==> src/rtl/vpu_mem_pkg.sv <==
// Shared types for the vector memory path (load and store engines).
// Latency: n/a (types and constants only).
// Backpressure: n/a.
package vpu_mem_pkg;

  // Output buffer depth. Two entries, together with at most one read in
  // flight, are enough to sustain one element per cycle through a 1-cycle bram.
  localparam int VLOAD_FIFO_DEPTH = 2;
  localparam int VLOAD_CNT_W      = $clog2(VLOAD_FIFO_DEPTH + 1);
  localparam int VLOAD_DATA_WIDTH = 32;

  typedef enum logic [1:0] {
    IDLE,
    ISSUE,
    DRAIN
  } vload_state_e;

  // One buffered element: the bram word plus its end-of-command tag.
  typedef struct packed {
    logic [VLOAD_DATA_WIDTH-1:0] data;
    logic                        last;
  } vload_elem_t;

endpackage

==> src/rtl/stream_fifo2.sv <==
// 2-entry synchronous FIFO with a registered head entry.
// Latency: a push becomes visible at head_o in the following cycle.
// Backpressure: push while full is dropped unless a pop happens in the same cycle.
// Ports: clk/rst_n; push_i + din_i write; pop_i removes head; head_o current head;
//        count_o occupancy (0..2).
module stream_fifo2
  import vpu_mem_pkg::*;
#(
  parameter int WIDTH = 33
) (
  input  logic                   clk,
  input  logic                   rst_n,
  input  logic                   push_i,
  input  logic [WIDTH-1:0]       din_i,
  input  logic                   pop_i,
  output logic [WIDTH-1:0]       head_o,
  output logic [VLOAD_CNT_W-1:0] count_o
);

  localparam logic [VLOAD_CNT_W-1:0] FULL = VLOAD_CNT_W'(VLOAD_FIFO_DEPTH);

  logic [WIDTH-1:0]       head_q, head_d;
  logic [WIDTH-1:0]       tail_q, tail_d;
  logic [VLOAD_CNT_W-1:0] cnt_q, cnt_d;
  logic                   do_pop, do_push;

  assign do_pop  = pop_i && (cnt_q != '0);
  assign do_push = push_i && ((cnt_q != FULL) || do_pop);

  // Entries shift toward the head so the output is always a plain register.
  always_comb begin
    head_d = head_q;
    tail_d = tail_q;
    cnt_d  = cnt_q;
    case ({do_push, do_pop})
      2'b10: begin
        if (cnt_q == '0) head_d = din_i;
        else             tail_d = din_i;
        cnt_d = cnt_q + 1'b1;
      end
      2'b01: begin
        head_d = tail_q;
        cnt_d  = cnt_q - 1'b1;
      end
      2'b11: begin
        if (cnt_q == VLOAD_CNT_W'(1)) begin
          head_d = din_i;
        end else begin
          head_d = tail_q;
          tail_d = din_i;
        end
      end
      default: ;
    endcase
  end

  always_ff @(posedge clk or negedge rst_n) begin
    if (!rst_n) begin
      head_q <= '0;
      tail_q <= '0;
      cnt_q  <= '0;
    end else begin
      head_q <= head_d;
      tail_q <= tail_d;
      cnt_q  <= cnt_d;
    end
  end

  assign head_o  = head_q;
  assign count_o = cnt_q;

endmodule

==> src/rtl/vec_load_unit.sv <==
// Strided vector load: reads length words at base + i*stride from one bram port
// and streams them out. Latency: start at edge 0 -> first read cycle 1 -> m_valid cycle 3.
// Backpressure: reads are throttled so buffered + in-flight elements never exceed 2.
// Ports: start/base_addr/stride/length command (sampled in IDLE); busy/done status;
//        bram_en/bram_we/bram_addr/bram_din/bram_dout read port; m_valid/m_ready/m_data/m_last stream.
module vec_load_unit
  import vpu_mem_pkg::*;
#(
  parameter int ADDR_WIDTH = 10,
  parameter int DATA_WIDTH = VLOAD_DATA_WIDTH,
  parameter int LEN_WIDTH  = 11
) (
  input  logic                  clk,
  input  logic                  rst_n,
  input  logic                  start,
  input  logic [ADDR_WIDTH-1:0] base_addr,
  input  logic [ADDR_WIDTH-1:0] stride,
  input  logic [LEN_WIDTH-1:0]  length,
  output logic                  busy,
  output logic                  done,
  output logic                  bram_en,
  output logic                  bram_we,
  output logic [ADDR_WIDTH-1:0] bram_addr,
  output logic [DATA_WIDTH-1:0] bram_din,
  input  logic [DATA_WIDTH-1:0] bram_dout,
  output logic                  m_valid,
  input  logic                  m_ready,
  output logic [DATA_WIDTH-1:0] m_data,
  output logic                  m_last
);

  typedef struct packed {
    logic [DATA_WIDTH-1:0] data;
    logic                  last;
  } elem_t;

  localparam int PW = VLOAD_CNT_W + 1;

  vload_state_e          state_q, state_d;
  logic [ADDR_WIDTH-1:0] addr_q, addr_d;
  logic [ADDR_WIDTH-1:0] stride_q, stride_d;
  logic [LEN_WIDTH-1:0]  remain_q, remain_d;
  logic                  inflight_q, inflight_d;
  logic                  infl_last_q, infl_last_d;
  logic                  done_q, done_d;

  logic                   issue;
  logic                   pop;
  logic [VLOAD_CNT_W-1:0] fifo_cnt;
  logic [PW-1:0]          pending;
  elem_t                  push_elem;
  elem_t                  head_elem;

  assign pop     = m_valid && m_ready;
  assign pending = {1'b0, fifo_cnt} + PW'(inflight_q);

  // A read may go out when a slot is free now, or when the only full slot
  // is being vacated by a downstream accept this same cycle.
  assign issue = (state_q == ISSUE) &&
                 ((pending < PW'(VLOAD_FIFO_DEPTH)) ||
                  ((pending == PW'(VLOAD_FIFO_DEPTH)) && pop));

  always_comb begin
    state_d     = state_q;
    addr_d      = addr_q;
    stride_d    = stride_q;
    remain_d    = remain_q;
    done_d      = 1'b0;
    inflight_d  = issue;
    // The last tag rides with the read so it lands in the FIFO with its data.
    infl_last_d = issue && (remain_q == LEN_WIDTH'(1));
    case (state_q)
      IDLE: begin
        if (start) begin
          if (length != '0) begin
            state_d  = ISSUE;
            addr_d   = base_addr;
            stride_d = stride;
            remain_d = length;
          end else begin
            done_d = 1'b1;
          end
        end
      end
      ISSUE: begin
        if (issue) begin
          addr_d   = addr_q + stride_q;
          remain_d = remain_q - 1'b1;
          if (remain_q == LEN_WIDTH'(1)) state_d = DRAIN;
        end
      end
      DRAIN: begin
        if (pop && head_elem.last) begin
          state_d = IDLE;
          done_d  = 1'b1;
        end
      end
      default: state_d = IDLE;
    endcase
  end

  always_ff @(posedge clk or negedge rst_n) begin
    if (!rst_n) begin
      state_q     <= IDLE;
      addr_q      <= '0;
      stride_q    <= '0;
      remain_q    <= '0;
      inflight_q  <= 1'b0;
      infl_last_q <= 1'b0;
      done_q      <= 1'b0;
    end else begin
      state_q     <= state_d;
      addr_q      <= addr_d;
      stride_q    <= stride_d;
      remain_q    <= remain_d;
      inflight_q  <= inflight_d;
      infl_last_q <= infl_last_d;
      done_q      <= done_d;
    end
  end

  // bram_dout is valid the cycle after the read; capture it then.
  assign push_elem = '{data: bram_dout, last: infl_last_q};

  stream_fifo2 #(
    .WIDTH($bits(elem_t))
  ) u_fifo (
    .clk    (clk),
    .rst_n  (rst_n),
    .push_i (inflight_q),
    .din_i  (push_elem),
    .pop_i  (pop),
    .head_o (head_elem),
    .count_o(fifo_cnt)
  );

  assign busy      = (state_q != IDLE);
  assign done      = done_q;
  assign bram_en   = issue;
  assign bram_we   = 1'b0;
  assign bram_addr = addr_q;
  assign bram_din  = '0;
  assign m_valid   = (fifo_cnt != '0);
  assign m_data    = head_elem.data;
  assign m_last    = head_elem.last;

endmodule

==> config.mk <==
export PLATFORM = asap7
export DESIGN_NAME = vec_load_unit
export DESIGN_NICKNAME = d
export VERILOG_FILES = /design/src/rtl/vpu_mem_pkg.sv /design/src/rtl/stream_fifo2.sv /design/src/rtl/vec_load_unit.sv
export SDC_FILE = /design/constraint.sdc
export NUM_CORES = 1
export LEC_CHECK = 0
export BUFFER_PORTS_ARGS = -buffer_cell BUFx2_ASAP7_75t_R
export CORE_UTILIZATION = 45
export CORNER = BC
export CTS_CLUSTER_DIAMETER = 50
export DETAILED_ROUTE_END_ITERATION = 8
export PLACE_DENSITY_LB_ADDON = 0.08
export SETUP_SLACK_MARGIN = 40.0
export SYNTH_ARGS = -nofsm -noshare
export SYNTH_HDL_FRONTEND = slang
export SYNTH_SLANG_ARGS = --single-unit
==> constraint.sdc <==
# times in ps, capacitances in fF
create_clock -name clk -period 280 [get_ports clk]
set_input_delay 42 -clock clk [delete_from_list [all_inputs] [get_ports clk]]
set_output_delay 42 -clock clk [all_outputs]
set_load 1 [all_outputs]
Yosys cells after proc, flatten, opt, wreduce, memory -nomap -nowiden
Cells that the tools add are included.
- register bits after elaboration: 104
- input port bits: 67
- output and inout bits: 80
- logic and storage cells: 81
- $add $sub $neg: 5
- $lt $le $gt $ge: 1
- eq/ne operators: 17
- muxes and demuxes: 25
- reductions and logical operators: 23
- operators by type and width (operator ; number):
    two-way mux 33 bit ; 4
    one-hot mux 33 bit (3 select lines) ; 1
    one-hot mux 33 bit (2 select lines) ; 1
    two-way mux 11 bit ; 3
    two-way mux 10 bit ; 3
    one-hot mux 11 bit (2 select lines) ; 1
    one-hot mux 10 bit (2 select lines) ; 1
    inequality test 2 bit (second input constant) ; 7
    == test 11 x 1 -> 1 bit (second input constant) ; 1
    nonzero test 11 bit ; 1
    subtractor 11 x 1 -> 11 bit (second input constant) ; 1
    adder 10 bit ; 1
    two-way mux 2 bit ; 5
    nonzero test 2 bit ; 5
    logical AND 1 bit ; 7
    == test 2 x 1 -> 1 bit (second input constant) ; 3
    == test 2 bit (second input constant) ; 3
    one-hot mux 2 bit (3 select lines) ; 1
    AND reduction 3 bit ; 2
    AND reduction 5 bit ; 1
    logical NOT 2 bit ; 2
    inequality test 2 x 1 -> 1 bit (second input constant) ; 2
    one-hot mux 2 bit (2 select lines) ; 1
    AND reduction 4 bit ; 1
    10 further kinds ; 13

Depth between registers and ports, before layout
Gate-level depths: netlist of the first run.
- word-level depth: 8
- depth in mapped cells: 9
- mapped depth without buffers: 9

Modules after synthesis
A second synthesis of the first run with hierarchy kept.
- cells, all modules: 653
- area total of the unflattened synthesis: 89.915 sq um
- modules (own cells, without submodules) (module ; instances ; cells each ; area an instance (sq um) ; seq. area each (sq um)):
    stream_fifo2 ; 1 ; 354 ; 51.744 ; 25.777
    vec_load_unit ; 1 ; 299 ; 38.170 ; 13.647

Worst setup path after synthesis of the first run
No wires, ideal clock.
- kind: reg-to-reg
- start: register addr_q[1] (netlist: bram_addr[1])
- end: register addr_q[8] (netlist: bram_addr[8])
- library setup time: 15.7 ps
- arrival time: 215.7 ps
- data required time: 264.3 ps
- slack: 48.6 ps
- cell stages (with the launch flop): 10
- path buffers: 0
- period minus slack after synthesis: 231.4 ps
- path through: DFFASRHQNx1 > INVx1 > FAx1 > OAI21x1 > AO221x1 > AOI221x1 > OR3x1 > XNOR2x2 > AO21x1 > AOI22x1
- longest elaborated chain between the ends: 3
- RTL lines (element ; RTL line ; source):
    from (decl) ; vec_load_unit.sv:40 ; logic [ADDR_WIDTH-1:0] addr_q, addr_d;
    from (signal assigned) ; vec_load_unit.sv:113 ; addr_q <= addr_d;
    adder 10 bit ; vec_load_unit.sv:87 ; addr_d = addr_q + stride_q;
    two-way mux 10 bit ; vec_load_unit.sv:86 ; if (issue) begin
    one-hot mux 10 bit (2 select lines) ; vec_load_unit.sv:72 ; case (state_q)
Every way passes these cells. The select of a mux whose other input is x is not followed.
A chain may end at the register's enable or synchronous reset.

Final worst setup path of the first run
- start: register stride_q[2]
- end: register addr_q[9] (netlist: bram_addr[9])
- longest elaborated chain between the ends: 3
- RTL lines (element ; RTL line ; source):
    from (decl) ; vec_load_unit.sv:41 ; logic [ADDR_WIDTH-1:0] stride_q, stride_d;
    from (signal assigned) ; vec_load_unit.sv:114 ; stride_q <= stride_d;
    adder 10 bit ; vec_load_unit.sv:87 ;
    two-way mux 10 bit ; vec_load_unit.sv:86 ;
    one-hot mux 10 bit (2 select lines) ; vec_load_unit.sv:72 ;
Every way passes these cells. The select of a mux whose other input is x is not followed.

==> results.json, run 1 <==
{
  "outcome": "finished, final reports clean",
  "final.setup.worst_slack_ps": 45.9,
  "overflow": 0,
  "worstSetupPathType": "reg -> reg",
  "dieHeight_um": 15.7,
  "place_congestion": 0.556,
  "finalClockSkew_ps": 3.83,
  "synth_seq_cells": 104,
  "synth_comb_area_leader": "compound AO/OA/AOI/OAI gates",
  "worstPathRequired_ps": 317,
  "synthSimpleGateAreaFrac_pct": 15.4,
  "grt_pass1_vias": 5863,
  "power_density_nw_per_um2": 34400,
  "fmaxAchievable_mhz": 4270,
  "slowest_stage": "DFFASRHQNx1",
  "cts_tree": "done",
  "wl_per_cell_um": 1.93,
  "crit_chain": "AOI22x1 -> AO22x1 -> AO221x2 -> OAI22x1 -> AO221x1 -> AND4x1 -> OR3x1",
  "cts_sinks": 104,
  "dieArea_um2": 247,
  "synth_xor_area_share_pct": 1.51,
  "worst_pin_slew_ps": 103,
  "cp_num_buf_inv": 0,
  "yosysUniqueCellTypes": 37,
  "dp_hpwl_um": 1280,
  "ant_nets": 0,
  "rsz0062_at_grt": "true",
  "synth_top_area_share_pct": 46.5,
  "dr.pass1.iters": 4,
  "holdCritPathClass": "in -> reg",
  "insertedDiodeCount": 0,
  "place_area_um2": 97.9,
  "yosys.area.top_type": "DFFASRHQNx1",
  "synth_area_leaders": "DFFASRHQNx1 (46%), AO21x1 (7.0%), BUFx2 (5.7%)",
  "period_minus_slack_ps": 234,
  "async_reset_ff_share_pct": 100,
  "holdPathEnd": "u_fifo.tail_q[30]",
  "synthFlopType": "DFFASRHQNx1",
  "nNetsFinal": 892,
  "routed_via_density": 6.71,
  "grt_max_degree": 46,
  "final_cell_area_um2": 102,
  "min-delay-start": "bram_dout[29]",
  "multi_input_area_um2": 37.2,
  "initial_utilization_pct": 46.0,
  "synth_fa_ha_area_share_pct": 0.550,
  "port-buffer-count": 113,
  "fin_setup_tns_ps": 0,
  "slew_headroom_pct": 67.8,
  "yosysWarnings": 1,
  "grt.total_usage_pct": 8.79,
  "dp_cells": 890,
  "slew_violations": 0,
  "worst-r2r-cell-count": 7,
  "core_area_um2": 184,
  "post-route-period-util_pct": 83.6,
  "wl_um": 1790,
  "hold_viol": 0,
  "synth_commonest_cells": "DFFASRHQNx1 (104), AO21x1 (68), INVx1 (67)",
  "cts_made_buffers": 9,
  "whs_ps": 3.45,
  "synth_area_per_cell_um2": 0.141,
  "ios": 147,
  "drive_gt1_share_pct": 29.2,
  "r2r_setup_slack_ps": 46,
  "cp-start-kind": "flop",
  "synth_compound_area_share_pct": 26.1,
  "grt_pass1_wl_um": 2850,
  "num-fill-cells": 1012,
  "cp-end-kind": "flop",
  "synth_seq_area_share_pct": 46.5,
  "ir_drop_mv": 6.29,
  "syn_to_final_growth_pct": 20.1,
  "first_iter_violations": 144,
  "cts_buffer_depth": 2,
  "htreeDepth": 3,
  "whs_path_depth": 2,
  "rows": 50,
  "regArea_um2": 39.4,
  "route.detailed.drc": 0,
  "route.vias.total": 6232,
  "critPathArrivalTime_ps": 271,
  "r2r_start": "stride_q[2]",
  "setup_viol": 0,
  "cp_top_family": "compound AO/OA/AOI/OAI gates",
  "cts_root_buffer": "BUFx4",
  "cp_max_fo": 6,
  "synth.most_common_cell": "DFFASRHQNx1",
  "syn_inst": 602,
  "worst_path_largest_cell_delay_ps": 66,
  "cts.clk_slew.worst_paths_ps": 24,
  "syn_area_um2": 84.8,
  "regToRegEndpoint": "bram_addr[9]",
  "cap_violations": 0,
  "p_leak_uw": 0.0471,
  "chipWidth_um": 15.7,
  "instances_no_fill": 929,
  "preCtsSetupSlack_ps": 33.4,
  "clk_latency_ps": 50
}
layout make-up:
cell class / count / area share, %
well taps: 100 / 2.86
inverters: 67 / 2.88
tie cells: 137 / 5.88
clock buffers: 12 / 1.53
repair buffers: 147 / 11.3
flip-flops and latches: 104 / 38.7
clock inverters: 4 / 0.372
multi-input cells: 358 / 36.5
stage by stage:
step	power [uW]	utilization [%]
CTS	3470	54.5
global placement	3080	53.1
floorplan	2810	-
finish	3510	55.3
detailed placement	3110	53.1
global route	3640	55.3
power breakdown:
part	internal, uW	switching [uW]
clock	152	196
combinational	958	940
sequential	974	285
worst register-to-register path, delay by kind of cell, from the launching register on:
| family | cells | stage delay (ps) |
|---|---|---|
| compound gates | 5 | 119 |
| simple gates | 2 | 35 |
| flops | 1 | 66 |
flip-flops by register name, summed over array words and instances, names as in the netlist:
register	flops
infl_last_q	1
inflight_q	1
u_fifo.head_o	33
u_fifo.count_o	2
remain_q	11
u_fifo.tail_q	33
done	1
bram_addr	10
state_q	2
stride_q	10
how the worst max path moves through the flow:
stage / start / to / cells past startpoint
3_5_place_dp: length[3] / remain_q[3] / 8
6_report: stride_q[2] / bram_addr[9] / 7
2_1_floorplan: bram_addr[1] / bram_addr[8] / 9
4_1_cts: stride_q[1] / bram_addr[8] / 9
3_3_place_gp: length[3] / remain_q[3] / 8
5_1_grt: stride_q[1] / bram_addr[8] / 9
routing by layer:
| layer | vias up | global-route usage (%) | routed length [um] |
|---|---|---|---|
| M1 | 2305 | - | - |
| M2 | 3474 | 19.7 | 657 |
| M3 | 360 | 17.8 | 897 |
| M4 | 93 | 2.65 | 155 |
| M5 | 0 | 2.89 | 81 |
| M6 | 0 | 0 | 0 |
| M7 | - | 0 | 0 |
logic make-up after synthesis:
| family | Yosys count |
|---|---|
| adder cells (fa/ha/maj) | 3 |
| flip-flops | 104 |
| AND/OR/NAND/NOR | 145 |
| XOR/XNOR | 8 |
| buffers and inverters | 139 |
| other | 2 |
| AO/OA/AOI/OAI | 201 |
timing repair:
action | in CTS | in global routing
cloned | 0 | 1
resized for setup | 0 | 4
setup buffers | 4 | 7
pin swaps | 0 | 2
setup endpoints to repair | 18 | 37
hold endpoints to repair | 9 | 6
hold buffers | 5 | 6
layout by cell type (no fill, tap or decap), types with 5 or more instances in the layout:
cell type	Yosys	final
AND4x1	5	5
OA21x2	16	16
INVx1	67	67
OAI21x1	10	11
BUFx2	66	124
AO21x1	68	68
BUFx6f	2	8
NAND2x1	46	46
AOI22x1	16	16
NOR2x1	50	49
BUFx3	3	14
OAI22x1	6	6
DFFASRHQNx1	104	104
TIEHIx1	1	104
BUFx4	0	9
AND3x1	9	9
OR2x2	5	5
AND2x2	6	5
OA211x2	37	37
OR3x1	15	15
AOI21x1	39	39
TIELOx1	1	33
XNOR2x2	5	5
Note: power is estimated with default switching activity, not from simulation.
==> inputs of run 2 (changes only) <==
--- a/config.mk
+++ b/config.mk
@@ -5,6 +5,7 @@
 export SDC_FILE = /design/constraint.sdc
 export NUM_CORES = 1
 export LEC_CHECK = 0
+export ABC_AREA = 1
 export BUFFER_PORTS_ARGS = -buffer_cell BUFx2_ASAP7_75t_R
 export CORE_UTILIZATION = 45
 export CORNER = BC
==> constraint.sdc (replaced) <==
# times in ps, capacitances in fF
create_clock -name clk -period 210 [get_ports clk]
set_input_delay 31.5 -clock clk [delete_from_list [all_inputs] [get_ports clk]]
set_output_delay 31.5 -clock clk [all_outputs]
set_load 1 [all_outputs]
==> results.json, run 2 <==
{
  "outcome": "complete, but fails checks",
  "violations": "setup timing",
  "cp_top_family": "buffers and inverters",
  "dieHeight_um": 16.2,
  "holdPathEnd": "stride_q[0]",
  "htreeDepth": 3,
  "ir_drop_mv": 16.0,
  "cp-start-kind": "flop",
  "chipWidth_um": 16.2,
  "core_area_um2": 199,
  "slowest_stage": "DFFASRHQNx1",
  "route.detailed.drc": 0,
  "cts.clk_slew.worst_paths_ps": 25,
  "netSwitchingFraction_pct": 43.0,
  "initial_utilization_pct": 45.7,
  "cts_tree": "done",
  "synth_seq_area_share_pct": 43.5,
  "synth_compound_area_share_pct": 22.8,
  "grt_max_degree": 28,
  "finalClockSkew_ps": 3.90,
  "rows": 52,
  "port-buffer-count": 113,
  "final_util_pct": 64.6,
  "drive_gt1_share_pct": 43.0,
  "final_cell_mix": "BUFx2 (164), INVx1 (127), DFFASRHQNx1 (104), TIEHIx1 (104), AO21x1 (69)",
  "ios": 147,
  "slew_violations": 0,
  "place_congestion": 0.539,
  "fmaxAchievable_mhz": 4670,
  "syn_to_final_growth_pct": 41.5,
  "mostFrequentLayoutCell": "BUFx2",
  "grt.total_usage_pct": 9.69,
  "syn_inst": 701,
  "power_switching_uw": 2740,
  "whs_ps": 2.52,
  "synthSimpleGateAreaFrac_pct": 17.9,
  "worstSetupPathType": "reg -> reg",
  "grt_pass1_wl_um": 3330,
  "worstPathRequired_ps": 248,
  "async_reset_ff_share_pct": 100,
  "holdCritPathClass": "in -> reg",
  "min-delay-start": "stride[0]",
  "r2r_setup_slack_ps": -4,
  "synth_seq_cells": 104,
  "syn_area_um2": 90.7,
  "rsz0062_at_grt": "true",
  "cp_num_buf_inv": 5,
  "clkPwrFrac_pct": 6.6,
  "synth_fa_ha_area_share_pct": 0.804,
  "worst_pin_slew_ps": 104,
  "whs_path_depth": 3,
  "crit_chain": "BUFx3 -> AND3x4 -> OAI21x1 -> INVx3 -> BUFx6f -> NOR2x2 -> BUFx6f -> BUFx6f -> AND2x4 -> AO21x1",
  "dr.pass1.iters": 4,
  "first_iter_violations": 167,
  "synth_area_leaders": "DFFASRHQNx1 (43%), NOR2x1 (7.0%), AO21x1 (6.8%)",
  "regToRegEndpoint": "remain_q[0]",
  "period_minus_slack_ps": 214,
  "slew_headroom_pct": 67.5,
  "yosys.area.top_type": "DFFASRHQNx1",
  "preCtsSetupSlack_ps": 2.38,
  "clk_latency_ps": 51,
  "r2r_start": "u_fifo.count_o[0]",
  "p_leak_uw": 0.0689,
  "p_comb_share_pct": 67.0,
  "setup_viol": 8,
  "synth.most_common_cell": "INVx1",
  "insertedDiodeCount": 0,
  "worst_path_largest_cell_delay_ps": 55,
  "synth_commonest_cells": "INVx1 (139), DFFASRHQNx1 (104), NOR2x1 (73)",
  "dp_hpwl_um": 1380,
  "synth_comb_area_leader": "compound AO/OA/AOI/OAI gates",
  "cts_sinks": 104,
  "grt_pass1_vias": 6941,
  "cp-end-kind": "flop",
  "synth_xor_area_share_pct": 2.48,
  "overflow": 0,
  "cp_max_fo": 4,
  "yosysWarnings": 1,
  "wl_per_cell_um": 1.85,
  "wl_um": 2140,
  "worst-r2r-cell-count": 10,
  "seqPwrFrac_pct": 26.4,
  "ant_nets": 0,
  "hold_viol": 0,
  "synthFlopType": "DFFASRHQNx1",
  "dieArea_um2": 262,
  "power_density_nw_per_um2": 49700,
  "routed_via_density": 6.08,
  "yosysUniqueCellTypes": 33,
  "cts_buffer_depth": 2,
  "route.vias.total": 7047,
  "cts_made_buffers": 9,
  "post-route-period-util_pct": 102,
  "finalPower_uw": 6380,
  "crit_top_cell": "BUFx6f",
  "synth_top_area_share_pct": 43.5,
  "cts_root_buffer": "BUFx4",
  "final.setup.worst_slack_ps": -3.95,
  "critPathArrivalTime_ps": 252,
  "nNetsFinal": 1118,
  "cap_violations": 0,
  "synth_area_per_cell_um2": 0.129,
  "intPower_uw": 3640
}
[run 2: area by class of cell]
cell class,count,area [um^2]
repair inverters,2,0.262
repair buffers,265,26.1
clock buffers,10,0.991
fillers,1111,70.3
tie cells,137,5.99
inverters,144,6.72
well taps,104,3.03
multi-input cells,387,44.8
clock inverters,6,1.06
flip-flops and latches,104,39.4
[run 2: how the worst max path moves through the flow]
| stage | startpoint | to | cells after the start |
|---|---|---|---|
| after floorplan | u_fifo.count_o[0] | remain_q[9] | 9 |
| after global placement | inflight_q | remain_q[4] | 8 |
| after detailed placement | inflight_q | remain_q[4] | 8 |
| after CTS | u_fifo.count_o[0] | bram_en | 5 |
| after global routing | u_fifo.count_o[0] | remain_q[3] | 11 |
| final | u_fifo.count_o[0] | remain_q[0] | 10 |
[run 2: timing repair]
action,in CTS,in global routing
setup buffers,33,15
pin swaps,41,16
gates resized for setup,144,49
endpoints found under the setup margin,91,111
hold endpoints to repair,69,10
gates cloned,14,5
hold buffers,49,9
[run 2: kinds of logic after synthesis]
logic type               count (synthesis)
AO/OA/AOI/OAI                          190
XOR/XNOR                                14
AND/OR/NAND/NOR                        178
flip-flops                             104
buffers and inverters                  208
other                                    2
adder cells (fa/ha/maj)                  5
[run 2: power by group through the flow]
stage / Clock, uW / Sequential (uW) / Combinational (uW)
after global routing: 447 / 1710 / 4450
after floorplan: 0 / 1630 / 2820
final: 420 / 1690 / 4270
after detailed placement: 0 / 1660 / 3220
after CTS: 427 / 1670 / 4050
after global placement: 0 / 1650 / 3190
[run 2: worst min-delay path, delay by kind of cell]
| family | cells | cell delay (ps) |
|---|---|---|
| buf+inv | 2 | 22 |
| compound gates | 1 | 14 |
[run 2: per-stage QoR]
stage                     cells  TNS, ps  area (um^2)
after floorplan             836        0         99.3
after global placement     1018        0          107
after detailed placement   1018        0          107
after CTS                  1130    -6.20          124
after global routing       1159    -83.3          128
final                      1159    -19.4          128
[run 2: routing by layer]
metal | vias to the layer above | global-route usage, % | wire [um]
M5 | 0 | 3.32 | 92
M4 | 95 | 2.20 | 155
M6 | 0 | 0 | 0
M7 | - | 0 | 0
M2 | 3880 | 21.2 | 774
M1 | 2716 | - | -
M3 | 356 | 20.6 | 1120
==> inputs of run 3 (changes only) <==
==> constraint.sdc (replaced) <==
# times in ps, capacitances in fF
create_clock -name clk -period 210 [get_ports clk]
set_input_delay 31.5 -clock clk [delete_from_list [all_inputs] [get_ports clk]]
set_output_delay 31.5 -clock clk [all_outputs]
set_load 10 [all_outputs]
==> results.json, run 3 (synthesis gave the netlist of run 2 again) <==
{
  "routed_via_density": 6.10,
  "final_util_pct": 65.5,
  "holdCritPathClass": "in -> reg",
  "outcome": "finished, final reports clean",
  "first_iter_violations": 159,
  "place_area_um2": 108,
  "cp_num_buf_inv": 4,
  "regToRegEndpoint": "remain_q[4]",
  "ios": 147,
  "grtUsagem4_pct": 2.26,
  "ir_drop_mv": 13.4,
  "use_m2_pct": 21.0,
  "setup_viol": 0,
  "cts_buffer_depth": 2,
  "p_leak_uw": 0.0706,
  "rows": 52,
  "worst_path_largest_cell_delay_ps": 46,
  "initial_utilization_pct": 45.7,
  "nNetsFinal": 1139,
  "r2r_start": "u_fifo.count_o[0]",
  "min-delay-start": "stride[8]",
  "multi_input_area_um2": 44.5,
  "crit_chain": "BUFx3 -> NOR2x2 -> AOI21x1 -> OAI21x1 -> INVx3 -> BUFx3 -> NOR2x2 -> INVx5 -> AO21x1 -> NAND2x2",
  "num-fill-cells": 1090,
  "power_density_nw_per_um2": 54900,
  "core_area_um2": 199,
  "clk_latency_ps": 51,
  "htreeDepth": 3,
  "top_usage_layer": "M2",
  "ant_nets": 0,
  "whs_path_depth": 3,
  "final_cell_area_um2": 130,
  "worst_pin_slew_ps": 88.9,
  "slew_headroom_pct": 72.2,
  "wl_m3_um": 1080,
  "insertedDiodeCount": 0,
  "post-route-period-util_pct": 99.7,
  "cts_tree": "done",
  "cp-start-kind": "flop",
  "cts.clk_slew.worst_paths_ps": 24,
  "rsz0062_at_grt": "true",
  "slowest_stage": "DFFASRHQNx1",
  "cap_violations": 0,
  "grt_pass1_vias": 6892,
  "hold_viol": 0,
  "cts_made_buffers": 9,
  "finalClockSkew_ps": 3.71,
  "holdPathEnd": "stride_q[8]",
  "port-buffer-count": 113,
  "instances_no_fill": 1180,
  "route.detailed.drc": 0,
  "period_minus_slack_ps": 209,
  "dr.pass1.iters": 3,
  "drive_gt1_share_pct": 44.3,
  "slew_violations": 0,
  "grt_max_degree": 27,
  "fmaxAchievable_mhz": 4780,
  "worstPathRequired_ps": 247,
  "critPathArrivalTime_ps": 246,
  "m2Wirelength_um": 793,
  "place_congestion": 0.558,
  "finalPower_uw": 7130,
  "route.vias.total": 7193,
  "wl_um": 2140,
  "cts_sinks": 104,
  "grt.total_usage_pct": 9.56,
  "wl_m4_um": 174,
  "cp_top_family": "buffers and inverters",
  "overflow": 0,
  "dp_hpwl_um": 1410,
  "cts_root_buffer": "BUFx4",
  "dieHeight_um": 16.2,
  "worstSetupPathType": "reg -> reg",
  "chipWidth_um": 16.2,
  "dieArea_um2": 262,
  "cp-end-kind": "flop",
  "r2r_setup_slack_ps": 0.7,
  "mostFrequentLayoutCell": "BUFx2",
  "cp_max_fo": 7,
  "wl_per_cell_um": 1.81,
  "final_cell_mix": "BUFx2 (140), INVx1 (127), DFFASRHQNx1 (104), TIEHIx1 (104), BUFx3 (87)",
  "grt_pass1_wl_um": 3270,
  "dp_cells": 1021,
  "use_m3_pct": 20.3,
  "syn_to_final_growth_pct": 43.3,
  "worst-r2r-cell-count": 10,
  "regArea_um2": 39.4
}
[run 3: cell count changes in the layout (fill, tap and decap cells not counted), moves of 3 or more]
cell	change
INVx6	-3
BUFx2	-24
BUFx3	+41
NAND2x1	-4
AND2x4	-5
NAND2x2	+4
AND2x2	+5
BUFx6f	+6
[run 3: per-stage QoR]
stage | TNS (ps) | setup WS, ps | hold slack (ps)
5_1_grt | -45.6 | -5.45 | 0.148
3_3_place_gp | 0 | 6.54 | 39.2
6_report | 0 | 0.689 | 2.90
3_5_place_dp | 0 | 1.59 | 39.4
4_1_cts | 0 | 1.54 | 0.519
2_1_floorplan | 0 | 1.87 | 14.6
[run 3: routing by layer]
| metal | vias up | part of all wire (%) |
|---|---|---|
| M1 | 2758 | - |
| M2 | 3941 | 37 |
| M3 | 400 | 51 |
| M4 | 94 | 8.1 |
| M5 | 0 | 4.0 |
| M6 | 0 | 0 |
| M7 | - | 0 |
[run 3: how the worst max path moves through the flow]
stage	from	to	slack (ps)	depth (start not counted)
after floorplan	u_fifo.count_o[0]	remain_q[9]	2	9
after global placement	u_fifo.count_o[0]	remain_q[4]	7	8
after detailed placement	u_fifo.count_o[0]	remain_q[4]	2	8
after CTS	u_fifo.count_o[0]	bram_en	2	6
after global routing	u_fifo.count_o[0]	bram_en	-5	6
final	u_fifo.count_o[0]	remain_q[4]	0.7	10
[run 3: cell type report]
class | count | area share, %
clock buffers | 13 | 1.21
well taps | 104 | 2.33
flip-flops and latches | 104 | 30.3
multi-input cells | 387 | 34.2
tie cells | 137 | 4.61
clock inverters | 3 | 0.359
inverters | 144 | 5.13
repair inverters | 1 | 0.0561
repair buffers | 287 | 21.7
[run 3: power breakdown]
group	leakage, uW	internal [uW]	switching [uW]
clock	0.00145	194	257
combinational	0.0570	2310	2710
sequential	0.0122	1310	359
[run 3: tightest hold or removal path, delay by kind of cell]
| family | cells | cell delay, ps |
|---|---|---|
| buffers and inverters | 2 | 22 |
| AO/OA/AOI/OAI | 1 | 14 |
[run 3: what timing repair did]
action | CTS | global route
hold endpoints to repair | 66 | 3
gates cloned | 14 | 5
pin swaps | 25 | 12
setup buffers | 37 | 36
hold buffers | 48 | 3
gates resized for setup | 117 | 85
setup endpoints to repair | 81 | 141
